<file path="src/rtl/kul_pkg.sv">
// rtl/kul_pkg.sv - shared types, constants and helpers for the sequential Kulkarni multiplier
package kul_pkg;

  typedef enum logic [1:0] {
    IDLE = 2'd0,
    MUL  = 2'd1,
    DONE = 2'd2
  } state_t;

  localparam int HALF_W = 4;
  localparam int RES_W  = 16;

  // Left shift applied to each quadrant product, indexed by schedule step.
  function automatic logic [3:0] quad_shift(input logic [1:0] idx);
    case (idx)
      2'd0:    return 4'd0;
      2'd1:    return 4'd4;
      2'd2:    return 4'd4;
      default: return 4'd8;
    endcase
  endfunction

  // Kulkarni 2x2 block: exact except 3*3, which yields 7 so the result fits 3 bits.
  function automatic logic [3:0] kul2(input logic [1:0] a, input logic [1:0] b);
    if (a == 2'd3 && b == 2'd3) begin
      return 4'd7;
    end
    return {2'b00, a} * {2'b00, b};
  endfunction

endpackage

</file>
<file path="src/rtl/kul4.sv">
// rtl/kul4.sv - Kulkarni 4x4 approximate multiplier built from four 2x2 blocks
module kul4
  import kul_pkg::*;
(
  input  logic [HALF_W-1:0]   a,
  input  logic [HALF_W-1:0]   b,
  output logic [2*HALF_W-1:0] p
);

  logic [3:0] pp_ll;
  logic [3:0] pp_hl;
  logic [3:0] pp_lh;
  logic [3:0] pp_hh;

  assign pp_ll = kul2(a[1:0], b[1:0]);
  assign pp_hl = kul2(a[3:2], b[1:0]);
  assign pp_lh = kul2(a[1:0], b[3:2]);
  assign pp_hh = kul2(a[3:2], b[3:2]);

  // Worst case 7 + 28 + 28 + 112 = 175, so eight bits never overflow.
  assign p = {4'b0000, pp_ll}
           + {2'b00, pp_hl, 2'b00}
           + {2'b00, pp_lh, 2'b00}
           + {pp_hh, 4'b0000};

endmodule

</file>
<file path="src/rtl/kul8_seq_mul.sv">
// rtl/kul8_seq_mul.sv - iterative 8x8 approximate multiplier sharing one Kul4 core over four cycles
module kul8_seq_mul
  import kul_pkg::*;
#(
  parameter int DATA_W      = 8,
  parameter bit EXACT_HI_EN = 1'b1
) (
  input  logic                clk,
  input  logic                rst_n,
  input  logic                in_valid,
  output logic                in_ready,
  input  logic [DATA_W-1:0]   in_a,
  input  logic [DATA_W-1:0]   in_b,
  input  logic                cfg_exact_hi,
  output logic                out_valid,
  input  logic                out_ready,
  output logic [2*DATA_W-1:0] out_y,
  output logic                busy
);

  localparam int PROD_W = 2 * DATA_W;

  state_t              state_q;
  state_t              state_d;
  logic [1:0]          idx_q;
  logic [DATA_W-1:0]   a_q;
  logic [DATA_W-1:0]   b_q;
  logic                cfg_q;
  logic [PROD_W-1:0]   acc_q;
  logic [PROD_W-1:0]   y_q;

  logic                accept;
  logic [HALF_W-1:0]   kul_a;
  logic [HALF_W-1:0]   kul_b;
  logic [2*HALF_W-1:0] kul_p;
  logic [2*HALF_W-1:0] exact_hi;
  logic [2*HALF_W-1:0] quad_p;
  logic [PROD_W-1:0]   acc_sum;

  assign accept = in_valid & in_ready;

  always_ff @(posedge clk or negedge rst_n) begin
    if (!rst_n) begin
      state_q <= IDLE;
    end else begin
      state_q <= state_d;
    end
  end

  always_comb begin
    state_d = state_q;
    case (state_q)
      IDLE: if (in_valid) state_d = MUL;
      MUL:  if (idx_q == 2'd3) state_d = DONE;
      DONE: if (out_ready) state_d = in_valid ? MUL : IDLE;
      default: state_d = IDLE;
    endcase
  end

  // Accepting in DONE requires the sink to take the current result in the same cycle.
  always_comb begin
    in_ready  = 1'b0;
    out_valid = 1'b0;
    busy      = 1'b0;
    case (state_q)
      IDLE: in_ready = 1'b1;
      MUL:  busy = 1'b1;
      DONE: begin
        out_valid = 1'b1;
        in_ready  = out_ready;
      end
      default: in_ready = 1'b0;
    endcase
  end

  always_comb begin
    kul_a = a_q[HALF_W-1:0];
    kul_b = b_q[HALF_W-1:0];
    case (idx_q)
      2'd0: begin
        kul_a = a_q[HALF_W-1:0];
        kul_b = b_q[HALF_W-1:0];
      end
      2'd1: begin
        kul_a = a_q[2*HALF_W-1:HALF_W];
        kul_b = b_q[HALF_W-1:0];
      end
      2'd2: begin
        kul_a = a_q[HALF_W-1:0];
        kul_b = b_q[2*HALF_W-1:HALF_W];
      end
      default: begin
        kul_a = a_q[2*HALF_W-1:HALF_W];
        kul_b = b_q[2*HALF_W-1:HALF_W];
      end
    endcase
  end

  kul4 u_kul4 (
    .a (kul_a),
    .b (kul_b),
    .p (kul_p)
  );

  assign exact_hi = {4'b0000, a_q[2*HALF_W-1:HALF_W]} * {4'b0000, b_q[2*HALF_W-1:HALF_W]};
  assign quad_p   = (idx_q == 2'd3 && cfg_q) ? exact_hi : kul_p;
  assign acc_sum  = acc_q + (PROD_W'(quad_p) << quad_shift(idx_q));

  // out_y comes from y_q so it only moves on entry to DONE, not while acc builds.
  always_ff @(posedge clk or negedge rst_n) begin
    if (!rst_n) begin
      idx_q <= 2'd0;
      a_q   <= '0;
      b_q   <= '0;
      cfg_q <= 1'b0;
      acc_q <= '0;
      y_q   <= '0;
    end else if (accept) begin
      a_q   <= in_a;
      b_q   <= in_b;
      cfg_q <= cfg_exact_hi & EXACT_HI_EN;
      acc_q <= '0;
      idx_q <= 2'd0;
    end else if (state_q == MUL) begin
      acc_q <= acc_sum;
      idx_q <= idx_q + 2'd1;
      if (idx_q == 2'd3) begin
        y_q <= acc_sum;
      end
    end
  end

  assign out_y = y_q;

endmodule
</file>
<file path="config.mk">
export PLATFORM = asap7
export DESIGN_NAME = kul8_seq_mul
export DESIGN_NICKNAME = d
export VERILOG_FILES = /design/src/rtl/kul_pkg.sv /design/src/rtl/kul4.sv /design/src/rtl/kul8_seq_mul.sv
export SDC_FILE = /design/constraint.sdc
export NUM_CORES = 1
export LEC_CHECK = 0
export ABC_AREA = 1
export BUFFER_PORTS_ARGS = -buffer_cell BUFx2_ASAP7_75t_R
export CELL_PAD_IN_SITES_DETAIL_PLACEMENT = 1
export CELL_PAD_IN_SITES_GLOBAL_PLACEMENT = 2
export CORE_MARGIN = 0.5
export CORE_UTILIZATION = 40
export CORNER = WC
export CTS_CLUSTER_SIZE = 12
export DETAILED_ROUTE_END_ITERATION = 12
export PLACE_DENSITY = 0.94
export SLEW_MARGIN = 40
export SYNTH_ARGS = -nofsm -noshare
export SYNTH_HDL_FRONTEND = slang
export SYNTH_SLANG_ARGS = --single-unit
</file>
<file path="constraint.sdc">
# times in ps, capacitances in fF
create_clock -name clk -period 1370 [get_ports clk]
set_input_delay 68.5 -clock clk [delete_from_list [all_inputs] [get_ports clk]]
set_output_delay 68.5 -clock clk [all_outputs]
set_load 2 [all_outputs]
</file>
== Yosys cells after proc, flatten, opt, wreduce, memory -nomap -nowiden ==
Index checks and enable logic that the tools add are counted.

* Register bits after elaboration: 53
* Logic and storage cells: 73
* Output and inout bits: 19
* Input port bits: 21

* Reductions and logical operators: 13
* Add/subtract/negate cells: 5
* Eq/ne operators: 12
* Shift-type cells: 1
* $mul: 5
* Bitwise logic cells: 2
* Multiplexer cells: 28

{| class="wikitable"
|+ Operators by type and width
! cell !! number
|-
| two-way mux 4 bit || 10
|-
| two-way mux 16 bit || 2
|-
| adder 16 bit || 1
|-
| multiplier 2 x 2 -> 4 bit || 4
|-
| << shifter 8 x 4 -> 16 bit || 1
|-
| == test 2 bit (second input constant) || 7
|-
| two-way mux 2 bit || 5
|-
| adder 8 x 6 -> 8 bit || 1
|-
| adder 8 bit || 1
|-
| multiplier 4 x 4 -> 8 bit || 1
|-
| two-way mux 8 bit || 1
|-
| one-hot mux 4 bit (2 select lines) || 1
|-
| adder 4 x 6 -> 7 bit || 1
|-
| two-way mux 1 bit || 7
|-
| inequality test 2 bit (second input constant) || 3
|-
| one-hot mux 2 bit (3 select lines) || 1
|-
| AND reduction 3 bit || 2
|-
| OR reduction 2 bit || 3
|-
| logical AND 1 bit || 5
|-
| == test 2 x 1 -> 1 bit (second input constant) || 2
|-
| logical NOT 2 bit || 2
|-
| adder 2 x 1 -> 2 bit (second input constant) || 1
|-
| one-hot mux 1 bit (2 select lines) || 1
|-
| nonzero test 2 bit || 1
|-
| 2 further kinds || 2
|}

== Longest topological paths before layout ==
Gate-level depths: netlist of the first run.

* Depth after elaboration: 15
* Gate-level depth with buffers: 25
* Gate-level depth less buffers: 24

== Modules after synthesis ==
Synthesis of the first run repeated with hierarchy kept, for this count alone.

* Cell total of the unflattened synthesis: 585
* Area total of the unflattened synthesis: 71.340 µm²

{| class="wikitable"
|+ Modules (own cells, without submodules)
! module !! seq. area each (µm²) !! cells an instance !! instances !! area each (µm²)
|-
| kul8_seq_mul || 20.091 || 537 || 1 || 66.179
|-
| kul4 || 0.000 || 48 || 1 || 5.161
|}

== Worst setup path after synthesis of the first run ==
OpenSTA, ideal clock, no wires.

* Path type: reg2reg
* From: reg a_q[5]
* To: reg acc_q[10]
* Path slack: 374.3 ps
* Required time: 1328.1 ps
* Arrival: 953.9 ps
* Library setup time: 41.9 ps
* Period minus slack after synthesis: 995.7 ps
* Path buffers: 1
* Cell stages (with the launch flop): 22
* Path through: DFFASRHQNx1 > INVx2 > OAI21x1 > NOR2x2 > NAND2x2 > XOR2x2 > FAx1 > INVx1 > FAx1 > AO21x1 > OA21x2 > INVx1 > AO32x1 > BUFx2 > FAx1 > INVx1 > FAx1 > AOI21x1 > NAND3x1 > NAND2x1 > XOR2x2 > OAI22x1

* Word-level cells in the longest chain between the ends: 13
* Elaborated cells between the ends (all ways): 19
* Those cells by class: add/sub (4); mul (3); eq/ne (1); shift (1); mux (8); reduce/logical (2)

{| class="wikitable"
|+ RTL lines
! element !! line !! source
|-
| start: declaration || kul8_seq_mul.sv:26 || <nowiki>logic [DATA_W-1:0] a_q;</nowiki>
|-
| start signal: assignment || kul8_seq_mul.sv:119 || <nowiki>a_q <= in_a;</nowiki>
|-
| parallel branches: the longest is 8 deep, another holds adder 8 x 6 -> 8 bit || n/a ||
|-
| two-way mux 8 bit (*) || kul8_seq_mul.sv:106 || <nowiki>assign quad_p = (idx_q == 2'd3 && cfg_q) ? exact_hi : kul_p;</nowiki>
|-
| << shifter 8 x 4 -> 16 bit (*) || kul8_seq_mul.sv:107 || <nowiki>assign acc_sum = acc_q + (PROD_W'(quad_p) << quad_shift(idx_q));</nowiki>
|-
| adder 16 bit (*) || kul8_seq_mul.sv:107 ||
|-
| two-way mux 16 bit (*) || kul8_seq_mul.sv:124 || <nowiki>end else if (state_q == MUL) begin</nowiki>
|-
| two-way mux 16 bit (*) || kul8_seq_mul.sv:118 || <nowiki>end else if (accept) begin</nowiki>
|-
| end signal: assignment || kul8_seq_mul.sv:125 || <nowiki>acc_q <= acc_sum;</nowiki>
|-
| end: declaration || kul8_seq_mul.sv:29 || <nowiki>logic [PROD_W-1:0] acc_q;</nowiki>
|}

Every way passes the cells marked *. The select of a mux whose other input is x is not followed.
A chain may end at the register's enable or synchronous reset.

== Final worst setup path of the first run ==
* From: reg idx_q[1]
* To: reg acc_q[14]

* Word-level cells in the longest chain between the ends: 15
* Elaborated cells between the ends (all ways): 39
* Those cells by class: add/sub (4); mul (4); eq/ne (7); shift (1); mux (14); reduce/logical (9)

{| class="wikitable"
|+ RTL lines
! element !! line !! source
|-
| start: declaration || kul8_seq_mul.sv:25 || <nowiki>logic [1:0] idx_q;</nowiki>
|-
| start signal: assignment || kul8_seq_mul.sv:126 || <nowiki>idx_q <= idx_q + 2'd1;</nowiki>
|-
| parallel branches: the longest is 11 deep, another holds adder 8 x 6 -> 8 bit || n/a ||
|-
| << shifter 8 x 4 -> 16 bit (*) || kul8_seq_mul.sv:107 ||
|-
| adder 16 bit (*) || kul8_seq_mul.sv:107 ||
|-
| two-way mux 16 bit (*) || kul8_seq_mul.sv:124 ||
|-
| two-way mux 16 bit (*) || kul8_seq_mul.sv:118 ||
|}

Marks and branches as above.

==> impl_metrics.py, run 1 <==
metrics = {
    "outcome": {
        "outcome": "complete, no violations",
    },
    "cells_and_area": {
        "stdcell_count": 785,
        "layout.nets": 719,
        "final_common_cell": "INVx1",
        "area_delta_synth_final_pct": 10.9,
        "utilization": 0.453,
        "n_antenna_cell": 0,
        "drive_gt1_frac": 0.211,
        "regArea_um2": 20.1,
        "layout_common_cells": "INVx1, NOR2x1, DFFASRHQNx1, TIEHIx1, OAI21x1",
        "fin_area_um2": 79.9,
        "nFillCells": 1244,
        "multi_input_area_um2": 44.0,
    },
    "synth": {
        "syn_area_um2": 72.1,
        "synth_area_per_cell_um2": 0.120,
        "yosys_warnings": 1,
        "yosys-top-cells-area": "DFFASRHQNx1, NOR2x1, OAI21x1, AOI21x1, INVx1",
        "synth_top_area_share": 0.279,
        "yosysSeqAreaShare": 0.279,
        "ys_ff_latch": 53,
        "synth_area_leader_cell": "DFFASRHQNx1",
        "synth_cell_type_count": 33,
        "synthCells": 599,
    },
    "clock_tree": {
        "cts_max_level": 2,
        "cts.path.max_buffers": 2,
        "clock_latency_ps": 91,
        "cts.root.buffer_cell": "BUFx4",
        "cts_tree": "built",
        "cts_buffers": 5,
        "cts.sinks": 53,
        "cts_resized": 0,
        "clkTransAtPathRegs_ps": 52,
        "cts_setup_buffers": 0,
    },
    "routing": {
        "route.m3.wl_um": 783,
        "dr.pass1.iters": 2,
        "antenna_left": 0,
        "routed_wl_um": 1430,
        "num_vias": 5002,
        "via_per_inst": 6.37,
        "post-route-drc-count": 0,
        "wl_per_cell_um": 1.82,
        "drt_iter0_markers": 51,
        "dr_wl_m4_um": 62,
        "wl_m2_um": 565,
    },
    "global_route": {
        "grt_pass1_wl_um": 2410,
        "grt_overflow_total": 0,
        "grt_usage": 0.0880,
        "grt_pass1_vias": 5113,
        "grt_max_degree": 28,
    },
    "worst_setup_path": {
        "r2r-end": "acc_q[14]",
        "cp_max_fo": 5,
        "arrival_ps": 1185,
        "r2r_start": "idx_q[1]",
        "required_ps": 1427,
        "rrSetupSlack_ps": 242,
        "cp-end-kind": "register",
        "reg2reg_depth": 24,
        "crit_type": "register to register",
        "cp-start-kind": "register",
    },
    "hold_path": {
        "min_from": "out_ready",
        "hold_class": "input port to register",
        "min_path_cells": 3,
        "min_to": "state_q[1]",
    },
    "floorplan": {
        "dieArea_um2": 208,
        "coreArea_um2": 176,
        "fp-row-count": 49,
        "ios": 40,
        "die_width_um": 14.4,
        "start_util": 0.408,
        "die_y_um": 14.4,
    },
    "placement": {
        "io_buffers": 39,
        "dp_hpwl_um": 1200,
        "gp_congestion": 0.546,
        "placedCellCount": 765,
        "placed_cell_area_um2": 77.9,
    },
    "sta": {
        "rsz0062_at_grt": "no",
        "finalCriticalPeriod_ps": 1128,
        "fmax_ghz": 0.887,
        "maxSlewHeadroom": 0.507,
        "tns_ps": 0,
        "finalHoldViolCount": 0,
        "setup_viol": 0,
        "slew_violations": 0,
        "fin_skew_ps": 8.28,
        "worst_pin_slew_ps": 158,
        "period_share": 0.823,
    },
    "flow_run": {
        "cap_violations": 0,
    },
}
Yosys cell counts (all sizes together):
cell type and instances:
NOR2 80, AND2 24, XOR2 21, FA 12
DFFASRHQN 53, XNOR2 2, AO21 41, MAJ 2
AOI211 1, AO32 11, OAI22 5, AOI221 1
AOI21 45, NAND2 56, NOR3 5, AOI22 3
NAND3 7, TIEHI 1, OR3 6, BUF 28
OA21 5, OAI21 50, AND3 20, OA211 1
INV 119
layer usage:
metal / vias to the layer above / track usage / part of all wire
M7: - / 0 / 0
M6: 0 / 0 / 0
M3: 144 / 0.200 / 0.55
M4: 24 / 0.0161 / 0.043
M1: 1980 / - / -
M2: 2854 / 0.194 / 0.39
M5: 0 / 0.0120 / 0.014
sequential cells by signal (all words and copies together) (netlist names):
| signal | cells |
|---|---|
| a_q | 8 |
| acc_q | 16 |
| b_q | 8 |
| cfg_q | 1 |
| idx_q | 2 |
| out_y | 16 |
| state_q | 2 |
worst max path at each step:
| stage | endpoint | slack, ps | depth (start not counted) | start |
|---|---|---|---|---|
| after CTS | acc_q[14] | 252 | 21 | idx_q[1] |
| after detailed placement | acc_q[14] | 261 | 21 | idx_q[1] |
| after floorplan | acc_q[10] | 374 | 21 | a_q[5] |
| after global routing | acc_q[14] | 188 | 23 | idx_q[1] |
| final | acc_q[14] | 242 | 24 | idx_q[1] |
| after global placement | acc_q[14] | 273 | 22 | idx_q[0] |
per-stage QoR:
step                worst slack [ps]  hold slack (ps)
finish                           242             10.2
CTS                              252             1.31
global route                     188             8.75
floorplan                        374             40.3
global placement                 273             85.8
detailed placement               261             68.5
worst max-delay path: stages (launching register included):
cell and delay (ps):
DFFASRHQNx1 133, BUFx3 52, BUFx3 38, NAND2x1 26, OAI21x1 29, NOR2x2 33, NAND2x2 26, XOR2x2 49
FAx1 116, INVx1 32, FAx1 94, AO21x1 34, OA21x2 37, NOR2x1 26, AND2x2 50, NOR2x1 38
INVx1 54, OR3x1 61, INVx1 30, NAND2x2 23, NOR2x2 23, INVx2 15, NAND3x1 26, NAND2x1 24
OAI21x1 20
layout make-up:
cell class | count | share of cell area
flip-flops and latches | 53 | 0.251
tie cells | 53 | 0.0290
well taps | 98 | 0.0358
clock buffers | 5 | 0.00638
inverters | 119 | 0.0666
clock inverters | 3 | 0.00657
repair buffers | 56 | 0.0542
multi-input cells | 398 | 0.550
cell families (layout without fill, tap and decap cells):
logic type | Yosys count | count (layout) | synth area share
buffers and inverters | 147 | 183 | 0.110
adder cells (fa/ha/maj) | 14 | 14 | 0.0376
other | 1 | 53 | 0.000607
AND/OR/NAND/NOR | 198 | 198 | 0.269
flip-flops | 53 | 53 | 0.279
XOR/XNOR | 23 | 23 | 0.0516
AO/OA/AOI/OAI | 163 | 163 | 0.251
what timing repair did:
action / 4_1_cts / 5_1_grt
endpoints found under the setup margin: 0 / 0
hold buffers: 7 / 1
endpoints found under the hold margin: 8 / 1
Power of run 1 is not shown: default switching activity piles up to over one toggle a cycle in this logic, so the estimate is an artifact.
==> run 2, diff against run 1 <==
--- a/config.mk
+++ b/config.mk
@@ -10,11 +10,11 @@
 export CELL_PAD_IN_SITES_DETAIL_PLACEMENT = 1
 export CELL_PAD_IN_SITES_GLOBAL_PLACEMENT = 2
 export CORE_MARGIN = 0.5
-export CORE_UTILIZATION = 40
+export CORE_UTILIZATION = 36
 export CORNER = WC
 export CTS_CLUSTER_SIZE = 12
 export DETAILED_ROUTE_END_ITERATION = 12
-export PLACE_DENSITY = 0.94
+export PLACE_DENSITY = 0.9
 export SLEW_MARGIN = 40
 export SYNTH_ARGS = -nofsm -noshare
 export SYNTH_HDL_FRONTEND = slang
==> constraint.sdc (replaced) <==
# times in ps, capacitances in fF
create_clock -name clk -period 1030 [get_ports clk]
set_input_delay 51.5 -clock clk [delete_from_list [all_inputs] [get_ports clk]]
set_output_delay 51.5 -clock clk [all_outputs]
set_load 2 [all_outputs]
==> run 2 against run 1 <==
Against the previous run: sequential share of layout area shrank 0.62 points; first-iteration DRC count grew 57%; worst hold slack got worse by 9.2 ps; core utilization fell by 3.9 points; clock-buffer cell count grew 1; sequential cell count unchanged; cell count grew 4.5%; cell area up 2.5%; critical path depth fell by 3; fmax grew 14%; routed wire length grew 2.9%.
==> impl_metrics.py, run 2 (synthesized netlist as in run 1, its figures left out) <==
metrics = {
    "cells_and_area": {
        "drive_gt1_frac": 0.246,
        "layout.nets": 748,
        "area_delta_synth_final_pct": 13.7,
        "final_common_cell": "INVx1",
        "layout_common_cells": "INVx1, BUFx2, NOR2x1",
        "regArea_um2": 20.1,
        "nFillCells": 1325,
        "multi_input_area_um2": 44.0,
        "fin_area_um2": 81.9,
        "n_antenna_cell": 0,
    },
    "routing": {
        "num_vias": 5118,
        "via_per_inst": 6.24,
        "routed_wl_um": 1470,
        "wl_per_cell_um": 1.80,
        "drt_iter0_markers": 80,
        "dr.pass1.iters": 4,
        "post-route-drc-count": 0,
        "antenna_left": 0,
    },
    "worst_setup_path": {
        "reg2reg_depth": 21,
        "arrival_ps": 1046,
        "cp_slowest_cell": "DFFASRHQNx1",
        "startpoint": "a_q[5]",
        "required_ps": 1085,
        "rrSetupSlack_ps": 40,
        "cp-end-kind": "register",
        "cp_slowest_stage_delay_ps": 101,
        "cp-start-kind": "register",
        "crit_top_cell": "FAx1",
        "crit_chain": "BUFx3 -> NOR2x2 -> NAND2x2 -> NAND2x1 -> XOR2x2 -> FAx1 -> INVx1 -> FAx1 -> FAx1 -> INVx1 -> OA21x2 -> INVx2 -> AO32x1 -> FAx1 -> INVx1 -> FAx1 -> AOI21x1 -> NAND3x1 -> NAND2x1 -> XOR2x2 -> OAI22x1",
        "cp_max_fo": 3,
        "crit_type": "register to register",
        "r2r_start": "a_q[5]",
        "r2r-end": "acc_q[10]",
        "cp-endpoint": "acc_q[10]",
    },
    "floorplan": {
        "coreArea_um2": 198,
        "start_util": 0.364,
        "die_y_um": 15.1,
        "dieArea_um2": 229,
        "die_width_um": 15.1,
        "fp-row-count": 52,
        "ios": 40,
    },
    "sta": {
        "fmax_ghz": 1.01,
        "setup_ws_ps": 39.5,
        "fin_skew_ps": 7.59,
        "period_share": 0.962,
        "tns_ps": 0,
        "finalCriticalPeriod_ps": 990,
        "maxSlewHeadroom": 0.498,
        "slew_violations": 0,
        "rsz0062_at_grt": "yes",
        "finalHoldViolCount": 0,
        "worst_pin_slew_ps": 161,
        "setup_viol": 0,
    },
    "flow_run": {
        "cap_violations": 0,
    },
    "clock_tree": {
        "cts_max_level": 2,
        "cts_tree": "built",
        "clkTransAtPathRegs_ps": 46,
        "cts.path.max_buffers": 2,
        "cts.root.buffer_cell": "BUFx4",
        "cts.sinks": 53,
        "clock_latency_ps": 89,
        "cts_buffers": 5,
    },
    "global_route": {
        "grt_usage": 0.0815,
        "grt_max_degree": 32,
        "grt_pass1_wl_um": 2440,
        "grt_pass1_vias": 5127,
        "grt_overflow_total": 0,
    },
    "placement": {
        "placed_cell_area_um2": 79.2,
        "io_buffers": 39,
        "gp_congestion": 0.560,
        "dp_hpwl_um": 1250,
        "dp_slack_ps": -10.4,
    },
    "outcome": {
        "outcome": "complete, no violations",
    },
    "hold_path": {
        "hold_class": "input port to async pin",
    },
}
[run 2: cell count changes in the layout (fill, tap and decap cells not counted), sizes merged]
cell | previous run | this run
CKINVDC | 1 | 0
BUF | 61 | 91
[run 2: worst min-delay path by stage]
stage / endpoint / slack, ps / cells after the start
after floorplan: a_q[0] / 23 / 0
after global placement: acc_q[13] / 86 / 1
after detailed placement: acc_q[8] / 86 / 1
after CTS: b_q[2] / 3 / 3
after global routing: b_q[3] / -0.6 / 3
final: acc_q[12] / 0.9 / 2
[run 2: worst max-delay path, delay by kind of cell (launching register included)]
kind | cells | cell delay (ps)
fa+ha+maj | 5 | 323
simple gates | 5 | 136
flops | 1 | 101
xor+xnor | 2 | 95
buf+inv | 5 | 144
compound gates | 4 | 154
[run 2: per-layer routing]
| metal | vias up | global-route usage | routed length (um) |
|---|---|---|---|
| M1 | 2038 | - | - |
| M2 | 2887 | 0.175 | 549 |
| M3 | 166 | 0.189 | 831 |
| M4 | 27 | 0.0152 | 71 |
| M5 | 0 | 0.0109 | 21 |
| M6 | 0 | 0 | 0 |
| M7 | - | 0 | 0 |
[run 2: final cells by class]
| class | count | share of cell area |
|---|---|---|
| multi-input combinational | 398 | 0.537 |
| sequential | 53 | 0.245 |
| timing repair buffer | 85 | 0.0783 |
| inverter | 119 | 0.0653 |
| tap | 104 | 0.0370 |
| tie | 53 | 0.0283 |
| clock buffer | 6 | 0.00712 |
| clock inverter | 2 | 0.00214 |
[run 2: per-stage QoR]
stage               hold WS, ps  instances  utilization
floorplan                  23.3        651            -
global placement           86.1        784        0.399
detailed placement         86.3        786        0.400
CTS                        3.35        808        0.409
global route             -0.579        820        0.414
finish                    0.908        820        0.414
[run 2: timing repair]
item | CTS | global route
hold endpoints to repair | 29 | 2
pin swaps | 2 | 17
endpoints found under the setup margin | 8 | 15
gates resized for setup | 0 | 4
setup buffers | 6 | 10
hold buffers | 8 | 2
Power of run 2 is left out for the same reason.
==> run 3, diff against run 2 <==
--- a/config.mk
+++ b/config.mk
@@ -10,11 +10,12 @@
 export CELL_PAD_IN_SITES_DETAIL_PLACEMENT = 1
 export CELL_PAD_IN_SITES_GLOBAL_PLACEMENT = 2
 export CORE_MARGIN = 0.5
-export CORE_UTILIZATION = 36
+export CORE_UTILIZATION = 37
 export CORNER = WC
+export CTS_BUF_LIST = BUFx8_ASAP7_75t_R
 export CTS_CLUSTER_SIZE = 12
 export DETAILED_ROUTE_END_ITERATION = 12
-export PLACE_DENSITY = 0.9
+export PLACE_DENSITY = 0.91
 export SLEW_MARGIN = 40
 export SYNTH_ARGS = -nofsm -noshare
 export SYNTH_HDL_FRONTEND = slang
==> run 3 against run 2 <==
Against the previous run: register-to-register slack got worse by 17 ps; die area decreased by 2.5%; largest cell class unchanged; global-route usage increased by 0.19 points; via count about the same; sequential share of layout area decreased by 0.15 points; worst hold slack improved by 6.1 ps; cell count decreased by 1.1%; routed wire length increased by 1.0%; fmax decreased by 1.7%.
==> impl_metrics.py, run 3 (synthesized netlist as in run 1, its figures left out) <==
metrics = {
    "floorplan": {
        "fp-row-count": 51,
        "ios": 40,
        "coreArea_um2": 191,
        "start_util": 0.377,
        "die_width_um": 15.0,
        "die_y_um": 15.0,
        "dieArea_um2": 224,
    },
    "placement": {
        "placed_cell_area_um2": 79.2,
        "gp_congestion": 0.590,
        "io_buffers": 39,
        "dp_hpwl_um": 1270,
        "dp_slack_ps": -7.93,
    },
    "sta": {
        "fin_skew_ps": 5.00,
        "fmax_ghz": 0.992,
        "rsz0062_at_grt": "yes",
        "slew_violations": 0,
        "setup_viol": 0,
        "finalHoldViolCount": 0,
        "finalCriticalPeriod_ps": 1008,
        "period_share": 0.978,
        "worst_pin_slew_ps": 157,
        "setup_ws_ps": 22.2,
        "maxSlewHeadroom": 0.509,
    },
    "worst_setup_path": {
        "cp_slowest_stage_delay_ps": 129,
        "crit_top_cell": "FAx1",
        "rrSetupSlack_ps": 22,
        "cp-end-kind": "register",
        "cp_slowest_cell": "DFFASRHQNx1",
        "cp-start-kind": "register",
        "cp.buffers_inverters": 5,
        "required_ps": 1068,
        "r2r_start": "a_q[5]",
        "cp_max_fo": 5,
        "arrival_ps": 1045,
        "crit_type": "register to register",
        "crit_family": "adder cells",
        "crit_chain": "BUFx3 -> OAI22x1 -> NAND2x1 -> XOR2x2 -> FAx1 -> INVx1 -> FAx1 -> FAx1 -> INVx1 -> OA21x2 -> INVx2 -> AO32x1 -> FAx1 -> INVx1 -> FAx1 -> AOI21x1 -> NAND3x1 -> NAND2x1 -> XOR2x2 -> OAI22x1",
        "r2r-end": "acc_q[10]",
        "reg2reg_depth": 20,
    },
    "clock_tree": {
        "clock_latency_ps": 74,
        "clkTransAtPathRegs_ps": 32,
        "cts_buffers": 5,
        "cts.path.max_buffers": 2,
        "cts.root.buffer_cell": "BUFx8",
        "cts_max_level": 2,
        "cts.sinks": 53,
        "cts_tree": "built",
    },
    "cells_and_area": {
        "fin_area_um2": 82.4,
        "area_delta_synth_final_pct": 14.4,
        "n_antenna_cell": 0,
        "layout.nets": 741,
        "multi_input_area_um2": 44.1,
        "layout_common_cells": "INVx1, NOR2x1, BUFx2",
        "final_common_cell": "INVx1",
        "utilization": 0.431,
        "regArea_um2": 20.1,
        "drive_gt1_frac": 0.240,
        "nFillCells": 1266,
    },
    "routing": {
        "post-route-drc-count": 0,
        "num_vias": 5115,
        "routed_wl_um": 1490,
        "antenna_left": 0,
        "via_per_inst": 6.31,
        "dr.pass1.iters": 4,
        "wl_per_cell_um": 1.83,
        "drt_iter0_markers": 57,
    },
    "global_route": {
        "grt_pass1_wl_um": 2460,
        "grt_pass1_vias": 5088,
        "grt_max_degree": 26,
        "grt_overflow_total": 0,
        "grt_usage": 0.0835,
    },
    "outcome": {
        "outcome": "complete, no violations",
    },
    "flow_run": {
        "cap_violations": 0,
    },
    "hold_path": {
        "hold_class": "input port to register",
        "min_to": "a_q[2]",
        "min_from": "in_a[2]",
        "min_path_cells": 2,
    },
}
[run 3: cell types whose count changed in the layout (fill, tap and decap cells not counted), moves of 2 or more]
cell and change:
BUFx4 -5, BUFx6f +6, BUFx2 -12, INVx4 -2, BUFx8 +5, NOR2x2 +2, NOR2x1 -2, BUFx3 -2
[run 3: worst reg2reg max path, stage delays in order, from the launching register on]
cell	delay, ps
DFFASRHQNx1	129
BUFx3	48
OAI22x1	28
NAND2x1	22
XOR2x2	55
FAx1	72
INVx1	29
FAx1	60
FAx1	83
INVx1	25
OA21x2	43
INVx2	13
AO32x1	56
FAx1	38
INVx1	38
FAx1	54
AOI21x1	39
NAND3x1	49
NAND2x1	23
XOR2x2	48
OAI22x1	22
[run 3: cell type report]
type,count,area share
flip-flops and latches,53,0.244
well taps,102,0.0361
clock inverters,3,0.00548
clock buffers,5,0.0106
tie cells,53,0.0281
repair buffers,78,0.0766
inverters,119,0.0647
multi-input cells,398,0.535
[run 3: worst max-delay path by stage]
stage           start         to  slack (ps)  cells past startpoint
3_5_place_dp   a_q[5]  acc_q[10]          -8                     20
5_1_grt        a_q[5]  acc_q[10]         -20                     20
2_1_floorplan  a_q[5]  acc_q[10]          34                     21
3_3_place_gp   a_q[5]  acc_q[10]          11                     20
6_report       a_q[5]  acc_q[10]          22                     20
4_1_cts        a_q[5]  acc_q[10]           1                     20
[run 3: repair_timing]
action                                  4_1_cts  5_1_grt
hold buffers                                  0        2
gates resized for setup                       0        3
endpoints found under the setup margin        9       16
pin swaps                                     0       12
setup buffers                                 3       13
endpoints found under the hold margin         0        5
[run 3: through the flow]
step	cells	hold WS, ps	setup TNS [ps]
after floorplan	651	23.3	0
after global placement	779	84.4	0
after detailed placement	783	85.9	-29.0
after CTS	794	6.13	0
after global routing	811	4.00	-117
final	811	6.99	0
[run 3: metal layers]
metal	vias up	track usage	routed length, um
M1	2023	-	-
M2	2878	0.182	551
M6	0	0	0
M3	196	0.191	828
M4	18	0.0191	94
M5	0	0.00963	13
M7	-	0	0
Power of run 3 is left out for the same reason.
